## src/rtl/uart_tx_arbiter_pkg.sv

```systemverilog
// Shared definitions for the UART TX arbiter: FSM state encodings.
package uart_tx_arbiter_pkg;

    typedef logic [1:0] arb_state_t;

    localparam logic [1:0] ST_ARB       = 2'd0;
    localparam logic [1:0] ST_START     = 2'd1;
    localparam logic [1:0] ST_WAIT_BUSY = 2'd2;
    localparam logic [1:0] ST_WAIT_DONE = 2'd3;

endpackage

```

## src/rtl/uart_tx_arbiter_rr_pick.sv

```systemverilog
// Combinational round-robin picker: the first valid requester after ptr,
// wrapping modulo NUM_REQ, is granted (one-hot plus index).
module uart_tx_arbiter_rr_pick #(
    parameter int NUM_REQ = 4,
    parameter int IDX_W   = $clog2(NUM_REQ)
) (
    input  logic [NUM_REQ-1:0] valid,
    input  logic [IDX_W-1:0]   ptr,
    output logic [NUM_REQ-1:0] grant,
    output logic [IDX_W-1:0]   idx,
    output logic               found
);

    int               cand;
    logic [IDX_W-1:0] cand_idx;

    // Scan from ptr+1 upward, wrapping; the first valid requester wins.
    always_comb begin
        grant    = '0;
        idx      = '0;
        found    = 1'b0;
        cand     = 0;
        cand_idx = '0;
        for (int k = 1; k <= NUM_REQ; k++) begin
            cand     = (int'(ptr) + k) % NUM_REQ;
            cand_idx = IDX_W'(cand);
            if (!found && valid[cand_idx]) begin
                found           = 1'b1;
                grant[cand_idx] = 1'b1;
                idx             = cand_idx;
            end
        end
    end

endmodule

```

## src/rtl/uart_tx_arbiter.sv

```systemverilog
// Shares one UART transmitter among NUM_REQ byte-stream requesters.
// Round-robin per frame (or per byte when FRAME_LOCK=0); each launch is a
// start pulse followed by busy-rise and busy-fall tracking with a timeout.
module uart_tx_arbiter
    import uart_tx_arbiter_pkg::*;
#(
    parameter int NUM_REQ      = 4,
    parameter int DATA_BITS    = 8,
    parameter int FRAME_LOCK   = 1,
    parameter int BUSY_TIMEOUT = 16
) (
    input  logic                         clk,
    input  logic                         rst,
    input  logic [NUM_REQ-1:0]           req_valid,
    input  logic [NUM_REQ*DATA_BITS-1:0] req_data,
    input  logic [NUM_REQ-1:0]           req_last,
    output logic [NUM_REQ-1:0]           req_ready,
    output logic                         tx_start,
    output logic [DATA_BITS-1:0]         tx_data,
    input  logic                         tx_busy,
    output logic [$clog2(NUM_REQ)-1:0]   grant_id,
    output logic                         frame_active,
    output logic                         err_timeout
);

    localparam int IDX_W = $clog2(NUM_REQ);
    localparam int CNT_W = $clog2(BUSY_TIMEOUT);

    arb_state_t       state;
    logic [IDX_W-1:0] ptr;
    logic [IDX_W-1:0] owner;
    logic             last_q;
    logic [CNT_W-1:0] cnt;

    logic [NUM_REQ-1:0]   owner_mask;
    logic [NUM_REQ-1:0]   eligible;
    logic [NUM_REQ-1:0]   pick_grant;
    logic [IDX_W-1:0]     pick_idx;
    logic                 pick_found;
    logic [DATA_BITS-1:0] pick_byte;

    // While a frame is locked only its owner may compete.
    always_comb begin
        owner_mask        = '0;
        owner_mask[owner] = 1'b1;
        eligible          = frame_active ? (req_valid & owner_mask) : req_valid;
        pick_byte         = req_data[pick_idx*DATA_BITS +: DATA_BITS];
    end

    uart_tx_arbiter_rr_pick #(
        .NUM_REQ (NUM_REQ),
        .IDX_W   (IDX_W)
    ) u_rr_pick (
        .valid (eligible),
        .ptr   (ptr),
        .grant (pick_grant),
        .idx   (pick_idx),
        .found (pick_found)
    );

    // Launch sequencer: accept, pulse start, wait for busy to rise then fall.
    always_ff @(posedge clk or posedge rst) begin
        if (rst) begin
            state        <= ST_ARB;
            ptr          <= IDX_W'(NUM_REQ - 1);
            owner        <= '0;
            last_q       <= 1'b0;
            cnt          <= '0;
            req_ready    <= '0;
            tx_start     <= 1'b0;
            tx_data      <= '0;
            grant_id     <= '0;
            frame_active <= 1'b0;
            err_timeout  <= 1'b0;
        end else begin
            req_ready   <= '0;
            tx_start    <= 1'b0;
            err_timeout <= 1'b0;
            case (state)
                ST_ARB: begin
                    // An externally busy transmitter blocks any new accept.
                    if (!tx_busy && pick_found) begin
                        req_ready <= pick_grant;
                        tx_data   <= pick_byte;
                        last_q    <= req_last[pick_idx];
                        grant_id  <= pick_idx;
                        state     <= ST_START;
                    end
                end
                ST_START: begin
                    tx_start <= 1'b1;
                    cnt      <= '0;
                    state    <= ST_WAIT_BUSY;
                end
                ST_WAIT_BUSY: begin
                    if (tx_busy) begin
                        state <= ST_WAIT_DONE;
                    end else if (cnt == CNT_W'(BUSY_TIMEOUT - 1)) begin
                        // Transmitter never took the byte: drop it and release the lock.
                        err_timeout  <= 1'b1;
                        frame_active <= 1'b0;
                        ptr          <= grant_id;
                        state        <= ST_ARB;
                    end else begin
                        cnt <= cnt + 1'b1;
                    end
                end
                ST_WAIT_DONE: begin
                    if (!tx_busy) begin
                        state <= ST_ARB;
                        if (FRAME_LOCK != 0 && !last_q) begin
                            frame_active <= 1'b1;
                            owner        <= grant_id;
                        end else begin
                            frame_active <= 1'b0;
                            ptr          <= grant_id;
                        end
                    end
                end
                default: state <= ST_ARB;
            endcase
        end
    end

endmodule

```

## config.mk

```make
export PLATFORM = asap7
export DESIGN_NAME = uart_tx_arbiter
export DESIGN_NICKNAME = d
export VERILOG_FILES = /design/src/rtl/uart_tx_arbiter_pkg.sv /design/src/rtl/uart_tx_arbiter_rr_pick.sv /design/src/rtl/uart_tx_arbiter.sv
export SDC_FILE = /design/constraint.sdc
export NUM_CORES = 1
export LEC_CHECK = 0
export ABC_AREA = 0
export BUFFER_PORTS_ARGS = -buffer_cell BUFx2_ASAP7_75t_R
export CAP_MARGIN = 20
export CORE_MARGIN = 0.5
export CORE_UTILIZATION = 55
export CORNER = BC
export CTS_CLUSTER_SIZE = 25
export DETAILED_ROUTE_END_ITERATION = 7
export PLACE_DENSITY = 0.82
export SETUP_SLACK_MARGIN = 5.0
export SYNTH_ARGS = -nofsm -noshare
export SYNTH_HDL_FRONTEND = slang
export SYNTH_SLANG_ARGS = --single-unit
export TNS_END_PERCENT = 5
```

## constraint.sdc

```tcl
# times in ps, capacitances in fF
create_clock -name clk -period 370 [get_ports clk]
set_clock_uncertainty 15 [all_clocks]
set_input_delay 111 -clock clk [delete_from_list [all_inputs] [get_ports clk]]
set_output_delay 111 -clock clk [all_outputs]
set_load 10 [all_outputs]
```

* Word-level counts from Yosys, hierarchy flattened *
Index checks and enable logic that the tools add are counted.

word-level totals
  output and inout bits = 17
  bits of input ports = 43
  logic and storage cells = 124
  bits in registers = 28

operators by class
  magnitude comparators = 11
  reduce and logical (&&, ||, !) cells = 22
  shift-type cells = 1
  bitwise logic cells = 6
  add/subtract/negate cells = 5
  multiplexer cells = 57
  equality and inequality tests = 11

operators by type and width
  operator               number
  $mux W4                9
  $shiftx A32 B6 Y8      1
  $mux W2                12
  $mux W1                22
  $lt A2 B3 Y1 const B   6
  $ne A2 B2 Y1 const B   6
  $or A4 B4 Y4           3
  $bmux W1 S2            5
  $demux W1 S2           5
  $ge A2 B1 Y1 const B   5
  $logic_and A1 B1 Y1    9
  $reduce_and A3 Y1      3
  $pmux W2 S4            1
  $pmux W4 S2            1
  $reduce_and A5 Y1      1
  $add A2 B1 Y2 const B  2
  $add A2 B2 Y2 const B  2
  $add A4 B1 Y4 const B  1
  $and A4 B4 Y4          1
  $eq A2 B2 Y1 const B   2
  $eq A4 B4 Y1 const B   1
  $logic_not A1 Y1       4
  $pmux W2 S2            1
  $reduce_and A4 Y1      1
  7 further kinds        9

* Depth between registers and ports, before layout *
Gate-level depths: netlist (run 1).

  depth after elaboration = 21
  depth in mapped cells = 10
  gate-level depth less buffers = 7

* Hierarchy *
Synthesis (run 1) repeated with hierarchy kept, for this count alone.

second synthesis, totals
  cell total of the unflattened synthesis = 216
  area, all modules = 32.280 um^2

modules (own cells, without submodules)
  module                   times used  area each (um^2)  cells each
  uart_tx_arbiter          1           28.956            183
  uart_tx_arbiter_rr_pick  1           3.324             33

* Worst setup path before layout (run 1) *
OpenSTA, ideal clock, no wires.

  kind = input -> register
  start point = in req_valid[3]
  end point = reg tx_data[0]
  library setup time = 6.0 ps
  stages = 10
  data arrival time = 296.9 ps
  slack = 52.1 ps
  buffers on the path = 3
  required time = 349.0 ps
  path through = AND2x2 > AO21x1 > AO221x1 > BUFx6f > AO221x1 > BUFx6f > AO22x2 > BUFx6f > AO21x1 > AO222x2

on the way
  word-level cells in the longest chain between the ends = 16
  elaborated cells between the ends (all ways) = 27
  classes of those cells = shift (1); mux (17); bitwise (1); reduce/logical (8)

RTL lines
  item                                                                  line                   source
  from (decl)                                                           uart_tx_arbiter.sv:14  input logic [NUM_REQ-1:0] req_valid,
  $and A4 B4 Y4                                                         uart_tx_arbiter.sv:46  eligible = frame_active ? (req_valid & owner_mask) : req_valid;
  $mux W4 *                                                             uart_tx_arbiter.sv:46
  parallel branches: the longest is 14 deep, another holds $bmux W1 S2  n/a
  to (signal assigned)                                                  uart_tx_arbiter.sv:84  tx_data <= pick_byte;
  to (decl)                                                             uart_tx_arbiter.sv:19  output logic [DATA_BITS-1:0] tx_data,

Mark *: on every way between the ends. The select of a mux whose other input is x is not followed.
A chain may end at the register's enable or synchronous reset.

* Final worst setup path (run 1) *
  start point = in req_valid[2]
  end point = reg tx_data[4]

The elaborated chain is that of the path after synthesis.

==> metrics.cfg, run 1 <==
[drt]
antenna_left=0
via_per_inst=6.75
totalWireLength_um=632
wl_m2_um=213
route.vias.total=2524
wl_per_cell_um=1.69
wl_m3_um=316
drt-initial-drc-count=87
wl_m4_um=72
drc=0
dr.pass1.iters=4

[place]
io_buffers=59
hpwl_um=493
gp_congestion=0.569

[critical_path]
reg2regPathDepth=7
worstReg2RegStart=ptr[0]
cp.arrival_ps=333
required_ps=393
cp-startpoint=req_valid[2]
r2r_slack_ps=71
r2r-end=tx_data[4]
cp-start-kind=input port
worstSetupEndpointType=flop
cp_max_fo=11
worstSetupPathType=input port to flop

[synthesis]
synth_flop_cell=DFFASRHQNx1
synth_top_area_share_pct=33.3
async_flop_share_pct=100
syn_inst=237
syn_avg_cell_area_um2=0.134
syn-cell-area_um2=31.8
yosys-top-cells-area=DFFASRHQNx1 (33%), AOI221x1 (8.3%), AO21x1 (6.6%), INVx1 (6.2%), AO221x1 (5.5%)
post-synth-top-area-cell=DFFASRHQNx1
ys_seq_area_share_pct=33.3
ys_ff_latch=28
ys_warn_count=1
netlist-cell-type-count=38

[grt]
use_m4_pct=2.64
grt_pass1_vias=2400
grt_use_m2_pct=26.6
grt.overflow.total=0
track_usage_pct=11.0
grt_max_degree=26
grt_pass1_wl_um=1060
top_usage_layer=M2
gr-usage-m3_pct=21.1

[layout]
multi_input_area_um2=17.1
layout-drive-gt1-share_pct=38.1
n_antenna_cell=0
nets=362
seqCellArea_um2=10.6
final_util_pct=66.3
final_common_cell=BUFx2
fillCellCount=338
layout_common_cells=BUFx2 (62), INVx1 (45), DFFASRHQNx1 (28), TIEHIx1 (28), AO21x1 (24)
layout-area-overhead-vs-synth_pct=19.0

[sta]
timing.fmax_ghz=3.22
min_period_over_period_pct=83.8
setup_viol=0
hold_viol=0
rsz0062_at_grt=no
tns_ps=0
min_period_ps=310
final_max_slew_viol_count=0
worst_slew_pin_slew_ps=114
relSlewSlack_pct=64.2

[hold_path]
min_to=cnt[3]
holdCritPathClass=flop to flop
min_from=cnt[3]
hold_depth=1

[floorplanning]
die_h_um=8.61
rows=28
core_region_area_um2=57.2
io_pins=60
die_area_um2=74.1
start_util_pct=55.7
die_w_um=8.61

[clocking]
cts.clk_slew.worst_paths_ps=36
cts_tree=built
cts_resized=0
clk_path_buf_depth=2
cts_setup_buffers=0
cts_buffers=3
hold_buffers=0
clock-root-buffer=BUFx2
clk_latency_ps=39
htree_levels=1
cts_sinks=28

[run_status]
status=complete, no violations

[run]
maxCapViolCount=0

[power_and_ir_drop]
ir_drop_v=0.00512
p_leak_nw=17.0
power_density_mw_per_mm2=24600

metal layers:
metal  vias to the layer above  share of wire, %
M1                         983                 -
M2                        1309                34
M3                         187                50
M4                          45                11
M5                           0               4.6
M6                           0                 0
M7                           -                 0
cell usage after synthesis (2+ instances only):
master,n
NOR2x1,7
AO21x1,24
NAND2x1,9
BUFx2,2
BUFx4f,2
AO221x1,12
BUFx4,4
OR4x1,3
AO222x2,4
OA211x2,11
AO211x2,2
AND3x1,8
INVx1,45
DFFASRHQNx1,28
OR2x2,2
AOI22x1,2
AO32x1,2
OAI21x1,9
AND2x2,12
AOI221x1,13
OA21x2,12
OR3x1,2
BUFx6f,7
metrics by stage:
stage	instances	hold slack [ps]	area [um2]	total power [mW]	setup slack, ps
after detailed placement	370	26.1	37.6	0.882	19.4
after CTS	374	26.7	37.9	0.931	63.5
after floorplan	264	22.5	33.0	0.849	52.1
final	374	26.2	37.9	0.932	59.9
after global placement	370	24.3	37.6	0.874	22.0
after global routing	374	28.6	37.9	0.966	56.3
registers in the layout, indices dropped and copies added, names as in the netlist:
register / cells
tx_start: 1
ptr: 2
frame_active: 1
grant_id: 2
req_ready: 4
err_timeout: 1
owner: 2
tx_data: 8
last_q: 1
cnt: 4
state: 2
logic make-up (layout without fill, tap and decap cells):
| group | after synthesis | in the layout | synth area share [%] |
|---|---|---|---|
| DFF | 28 | 28 | 33.3 |
| buffers and inverters | 63 | 117 | 12.9 |
| xor gates and xnor gates | 1 | 1 | 0.504 |
| and+or+nand+nor | 47 | 47 | 13.3 |
| other | 1 | 28 | 0.137 |
| AOI/OAI and AO/OA | 97 | 97 | 39.8 |
worst max path at each step:
stage                            end  slack [ps]  cells past startpoint
after global routing      tx_data[0]          56                      9
after global placement    tx_data[0]          22                      8
final                     tx_data[4]          60                      8
after detailed placement  tx_data[1]          19                      8
after CTS                 tx_data[1]          64                      8
after floorplan           tx_data[0]          52                     10
critical path, cell delays in order:
cell and delay [ps]:
BUFx2 14, AND2x2 17, AND3x1 13, AO221x1 38, AO221x1 49, AO22x2 40, AO21x1 19, AO222x2 30
power by group:
group | switching [mW] | internal (mW) | leakage [nW]
sequential | 0.0588 | 0.169 | 3.16
clock | 0.0363 | 0.0129 | 0.179
combinational | 0.388 | 0.267 | 13.6
final cells by class:
class | count | area share (%)
multi-input combinational | 145 | 45.1
clock inverter | 1 | 0.192
tie | 28 | 3.23
sequential | 28 | 28.0
timing repair buffer | 66 | 13.0
tap | 56 | 4.31
inverter | 47 | 5.62
clock buffer | 3 | 0.577
Note: power is estimated with default switching activity, not from simulation.
==> inputs of run 2 (changes only) <==
==> constraint.sdc (replaced) <==
# times in ps, capacitances in fF
create_clock -name clk -period 300 [get_ports clk]
set_clock_uncertainty 15 [all_clocks]
set_input_delay 90 -clock clk [delete_from_list [all_inputs] [get_ports clk]]
set_output_delay 90 -clock clk [all_outputs]
set_load 10 [all_outputs]
==> run 2 against run 1 <==
Effect of this change:
- global-route usage decreased by 0.16 points
- clock-buffer cell count unchanged
- non-clock buffer count increased by 18
- critical path depth increased by 1
- final cell count increased by 4.8%
- first-iteration DRC count decreased by 51%
- final area increased by 5.2%
- critical path type is now flop to flop
==> metrics.cfg, run 2 (synthesis gave the netlist of run 1 again) <==
[drt]
wl_per_cell_um=1.63
drc=0
dr.pass1.iters=3
antenna_left=0
drt-initial-drc-count=43
via_per_inst=6.75
totalWireLength_um=638
route.vias.total=2646

[run_status]
status=complete, no violations

[grt]
track_usage_pct=10.8
grt_max_degree=21
grt_pass1_vias=2525
grt.overflow.total=0
grt_pass1_wl_um=1060

[sta]
tns_ps=0
rsz0062_at_grt=no
relSlewSlack_pct=61.0
final_max_slew_viol_count=0
hold_viol=0
min_period_ps=278
worst_slew_pin_slew_ps=125
timing.fmax_ghz=3.59
min_period_over_period_pct=92.8
setup_viol=0

[layout]
layout_common_cells=BUFx2 (62), INVx1 (45), DFFASRHQNx1 (28), TIEHIx1 (28), AO21x1 (24)
largest-register=tx_data
nets=380
final_common_cell=BUFx2
fillCellCount=318
top_regs=tx_data x8, cnt x4, req_ready x4
largest_reg_flops=8
multi_input_area_um2=17.1
layout-drive-gt1-share_pct=41.4
seqCellArea_um2=10.6
n_antenna_cell=0
layout-area-overhead-vs-synth_pct=25.2

[clocking]
cts.clk_slew.worst_paths_ps=36
clk_latency_ps=39
cts_tree=built
htree_levels=1
clk_path_buf_depth=2
cts_buffers=3
cts_sinks=28
clock-root-buffer=BUFx2

[floorplanning]
io_pins=60
die_area_um2=74.1
die_h_um=8.61
rows=28
die_w_um=8.61
core_region_area_um2=57.2
start_util_pct=55.7

[power_and_ir_drop]
power_density_mw_per_mm2=31100
p_leak_nw=18.9
ir_drop_v=0.00884
p_clk_share_pct=4.8
p_comb_share_pct=74.0
swShare_pct=49.5
p_switching_mw=0.614
p_int_mw=0.626
seqPwrFrac_pct=21.2
p_total_mw=1.24

[critical_path]
crit_family=compound AO/OA/AOI/OAI gates
required_ps=311
cp-start-kind=flop
r2r_slack_ps=22
crit_chain=INVx1 -> AND4x1 -> AO221x1 -> BUFx3 -> OAI21x1 -> BUFx6f -> AO221x1 -> OA211x2 -> AOI221x1
cp_common_cell=AO221x1
worstSetupEndpointType=flop
r2r-end=tx_data[5]
worstReg2RegStart=owner[1]
worst-path-buf-inv=3
worstSetupPathType=flop to flop
critical-path-max-stage-delay_ps=57
cp.arrival_ps=289
cp_slowest_cell=DFFASRHQNx1
cp_max_fo=16
reg2regPathDepth=9

[run]
maxCapViolCount=0

[place]
io_buffers=59
gp_congestion=0.555
hpwl_um=513

[hold_path]
holdCritPathClass=flop to flop
min_to=cnt[3]
min_from=cnt[3]
hold_depth=1

==> run 2: power by group through the flow <==
stage	sequential, mW	clock [mW]	combinational, mW
finish	0.262	0.0600	0.917
global route	0.266	0.0638	0.950
CTS	0.269	0.0608	0.899
detailed placement	0.273	0	0.896
global placement	0.273	0	0.888
floorplan	0.251	0	0.798
==> run 2: what timing repair did <==
item | in CTS | in global routing
hold buffers | 0 | 0
resized for setup | 0 | 0
setup endpoints to repair | 0 | 4
setup buffers | 0 | 2
==> run 2: per-stage QoR <==
| step | std cells | instance area (um2) | setup slack, ps | hold WS (ps) | util [%] |
|---|---|---|---|---|---|
| finish | 392 | 39.9 | 21.7 | 26.1 | 69.7 |
| CTS | 390 | 39.6 | 10.2 | 25.7 | 69.3 |
| global route | 392 | 39.9 | 10.5 | 27.0 | 69.7 |
| detailed placement | 386 | 39.3 | -8.02 | 25.0 | 68.8 |
| floorplan | 264 | 33.1 | 3.67 | 22.5 | - |
| global placement | 386 | 39.3 | -4.72 | 24.2 | 68.8 |
==> run 2: worst register-to-register path, delay by kind of cell (launching register included) <==
kind                   cells  stage delay [ps]
AO/OA/AOI/OAI              5               98
buffers and inverters      3               66
flip-flops                 1               57
AND/OR/NAND/NOR            1               30
==> run 2: worst max-delay path by stage <==
stage | start | end | depth (start not counted)
finish | owner[1] | tx_data[5] | 9
detailed placement | req_valid[2] | tx_data[5] | 9
global placement | req_valid[2] | tx_data[5] | 9
floorplan | req_valid[3] | tx_data[0] | 10
global route | owner[1] | tx_data[7] | 9
CTS | ptr[0] | tx_data[5] | 8
==> run 2: cell type report <==
cell class	instances	area share, %
Clock inverter	1	0.183
Timing Repair Buffer	84	17.2
Inverter	47	5.34
Multi-Input combinational cell	145	43.0
Sequential cell	28	26.6
Tie cell	28	3.07
Tap cell	56	4.10
Clock buffer	3	0.549
==> run 2: routing by layer <==
metal	up-vias	global-route usage, %	routed length (um)
M7	-	0	0
M6	0	0	0
M5	0	3.51	32
M4	47	2.53	69
M3	205	21.7	316
M2	1375	24.8	220
M1	1019	-	-
==> inputs of run 3 (changes only) <==
==> constraint.sdc (replaced) <==
# times in ps, capacitances in fF
create_clock -name clk -period 330 [get_ports clk]
set_clock_uncertainty 15 [all_clocks]
set_input_delay 99 -clock clk [delete_from_list [all_inputs] [get_ports clk]]
set_output_delay 99 -clock clk [all_outputs]
set_load 10 [all_outputs]
==> run 3 against run 2 <==
Effect of this change:
- sequential share of layout area increased by 0.95 points
- hold slack got worse by 0.40 ps
- die area unchanged
- global-route usage decreased by 0.23 points
- utilization decreased by 2.4 points
- sequential power decreased by 3%
- via count decreased by 2.1%
- first-iteration DRC count increased by 65%
- final area decreased by 3.4%
- non-clock buffer count decreased by 11
==> metrics.cfg, run 3 (synthesis gave the netlist of run 1 again) <==
[run_status]
status=complete, no violations

[drt]
wl_per_cell_um=1.63
drt-initial-drc-count=71
antenna_left=0
drc=0
dr.pass1.iters=4
route.vias.total=2590
via_per_inst=6.80
totalWireLength_um=620

[grt]
track_usage_pct=10.6
grt_pass1_wl_um=1040
grt_max_degree=26
grt.overflow.total=0
grt_pass1_vias=2488

[clocking]
clock-root-buffer=BUFx2
hold_buffers=0
clk_latency_ps=39
clk_path_buf_depth=2
cts_setup_buffers=0
cts_sinks=28
cts.clk_slew.worst_paths_ps=36
cts_buffers=3
htree_levels=1
cts_resized=0
cts_tree=built

[layout]
fillCellCount=314
largest-register=tx_data
largest_reg_flops=8
layout_common_cells=BUFx2 (62), INVx1 (45), DFFASRHQNx1 (28), TIEHIx1 (28), AO21x1 (24)
seqCellArea_um2=10.6
multi_input_area_um2=17.1
layout-drive-gt1-share_pct=39.4
nets=369
final_common_cell=BUFx2
top_regs=tx_data x8, cnt x4, req_ready x4
layout-area-overhead-vs-synth_pct=20.9
n_antenna_cell=0

[sta]
tns_ps=0
relSlewSlack_pct=66.6
rsz0062_at_grt=no
timing.fmax_ghz=3.56
min_period_ps=281
hold_viol=0
worst_slew_pin_slew_ps=107
final_max_slew_viol_count=0
min_period_over_period_pct=85.0
setup_viol=0
hold_ws_ps=25.7

[power_and_ir_drop]
swShare_pct=51.0
ir_drop_v=0.00605
seqPwrFrac_pct=23.7
power_density_mw_per_mm2=27800
p_switching_mw=0.545
p_leak_nw=17.5
p_int_mw=0.524
p_clk_share_pct=5.1
p_comb_share_pct=71.1

[critical_path]
cp.arrival_ps=303
cp-start-kind=flop
worstSetupEndpointType=flop
worstSetupPathType=flop to flop
required_ps=353
cp_max_fo=10

[run]
maxCapViolCount=0

[floorplanning]
core_region_area_um2=57.2
rows=28
die_w_um=8.61
die_h_um=8.61
start_util_pct=55.7
die_area_um2=74.1
io_pins=60

[place]
io_buffers=59
gp_congestion=0.541
hpwl_um=502

[hold_path]
holdCritPathClass=flop to flop

run 3: cell types whose count changed in the layout (fill, tap and decap cells not counted), sizes merged:
cell,before,now
BUF,87,76
run 3: power groups by stage:
stage / sequential, mW / clock [mW] / combinational (mW)
2_1_floorplan: 0.228 / 0 / 0.724
3_3_place_gp: 0.256 / 0 / 0.749
3_5_place_dp: 0.257 / 0 / 0.756
4_1_cts: 0.254 / 0.0551 / 0.758
5_1_grt: 0.258 / 0.0582 / 0.790
6_report: 0.254 / 0.0549 / 0.760
run 3: final timing paths:
path                              from           end  slack, ps  depth (start not counted)
worst max-delay path            ptr[0]    tx_data[1]         49                          9
worst max register to register  ptr[0]    tx_data[1]         49                          9
worst min register to register  cnt[3]        cnt[3]         26                          1
min in group asynchronous          rst  req_ready[3]         63                          2
max in group asynchronous          rst    tx_data[5]        179                          3
worst min-delay path            cnt[3]        cnt[3]         26                          1
run 3: layout make-up:
cell class                      count  area share [%]
Clock buffer                        3           0.568
Inverter                           47            5.53
Timing Repair Buffer               73            14.4
Tie cell                           28            3.18
Multi-Input combinational cell    145            44.4
Tap cell                           56            4.24
Clock inverter                      1           0.189
Sequential cell                    28            27.6
run 3: through the flow:
stage                     util (%)  instance area (um2)  setup slack, ps  cells  power (mW)
after floorplan                  -                 33.0             24.1    264       0.952
after global placement        66.8                 38.2             13.5    377        1.01
after detailed placement      66.8                 38.2             10.7    377        1.01
after CTS                     67.3                 38.5             51.5    381        1.07
after global routing          67.3                 38.5             40.5    381        1.11
final                         67.3                 38.5             49.4    381        1.07
run 3: critical path, cell delays in order (launching register included):
cell         delay, ps
DFFASRHQNx1         65
AND2x2              25
AO21x1              18
AO221x1             23
BUFx3               20
OAI21x1             17
BUFx3               29
AOI221x1            13
AO21x1              19
AO222x2             30
run 3: layer usage:
metal	track usage [%]	vias up	wire length, um
M4	2.36	48	65
M7	0	-	0
M5	3.80	0	35
M2	24.7	1354	217
M3	20.8	191	302
M1	-	997	-
M6	0	0	0
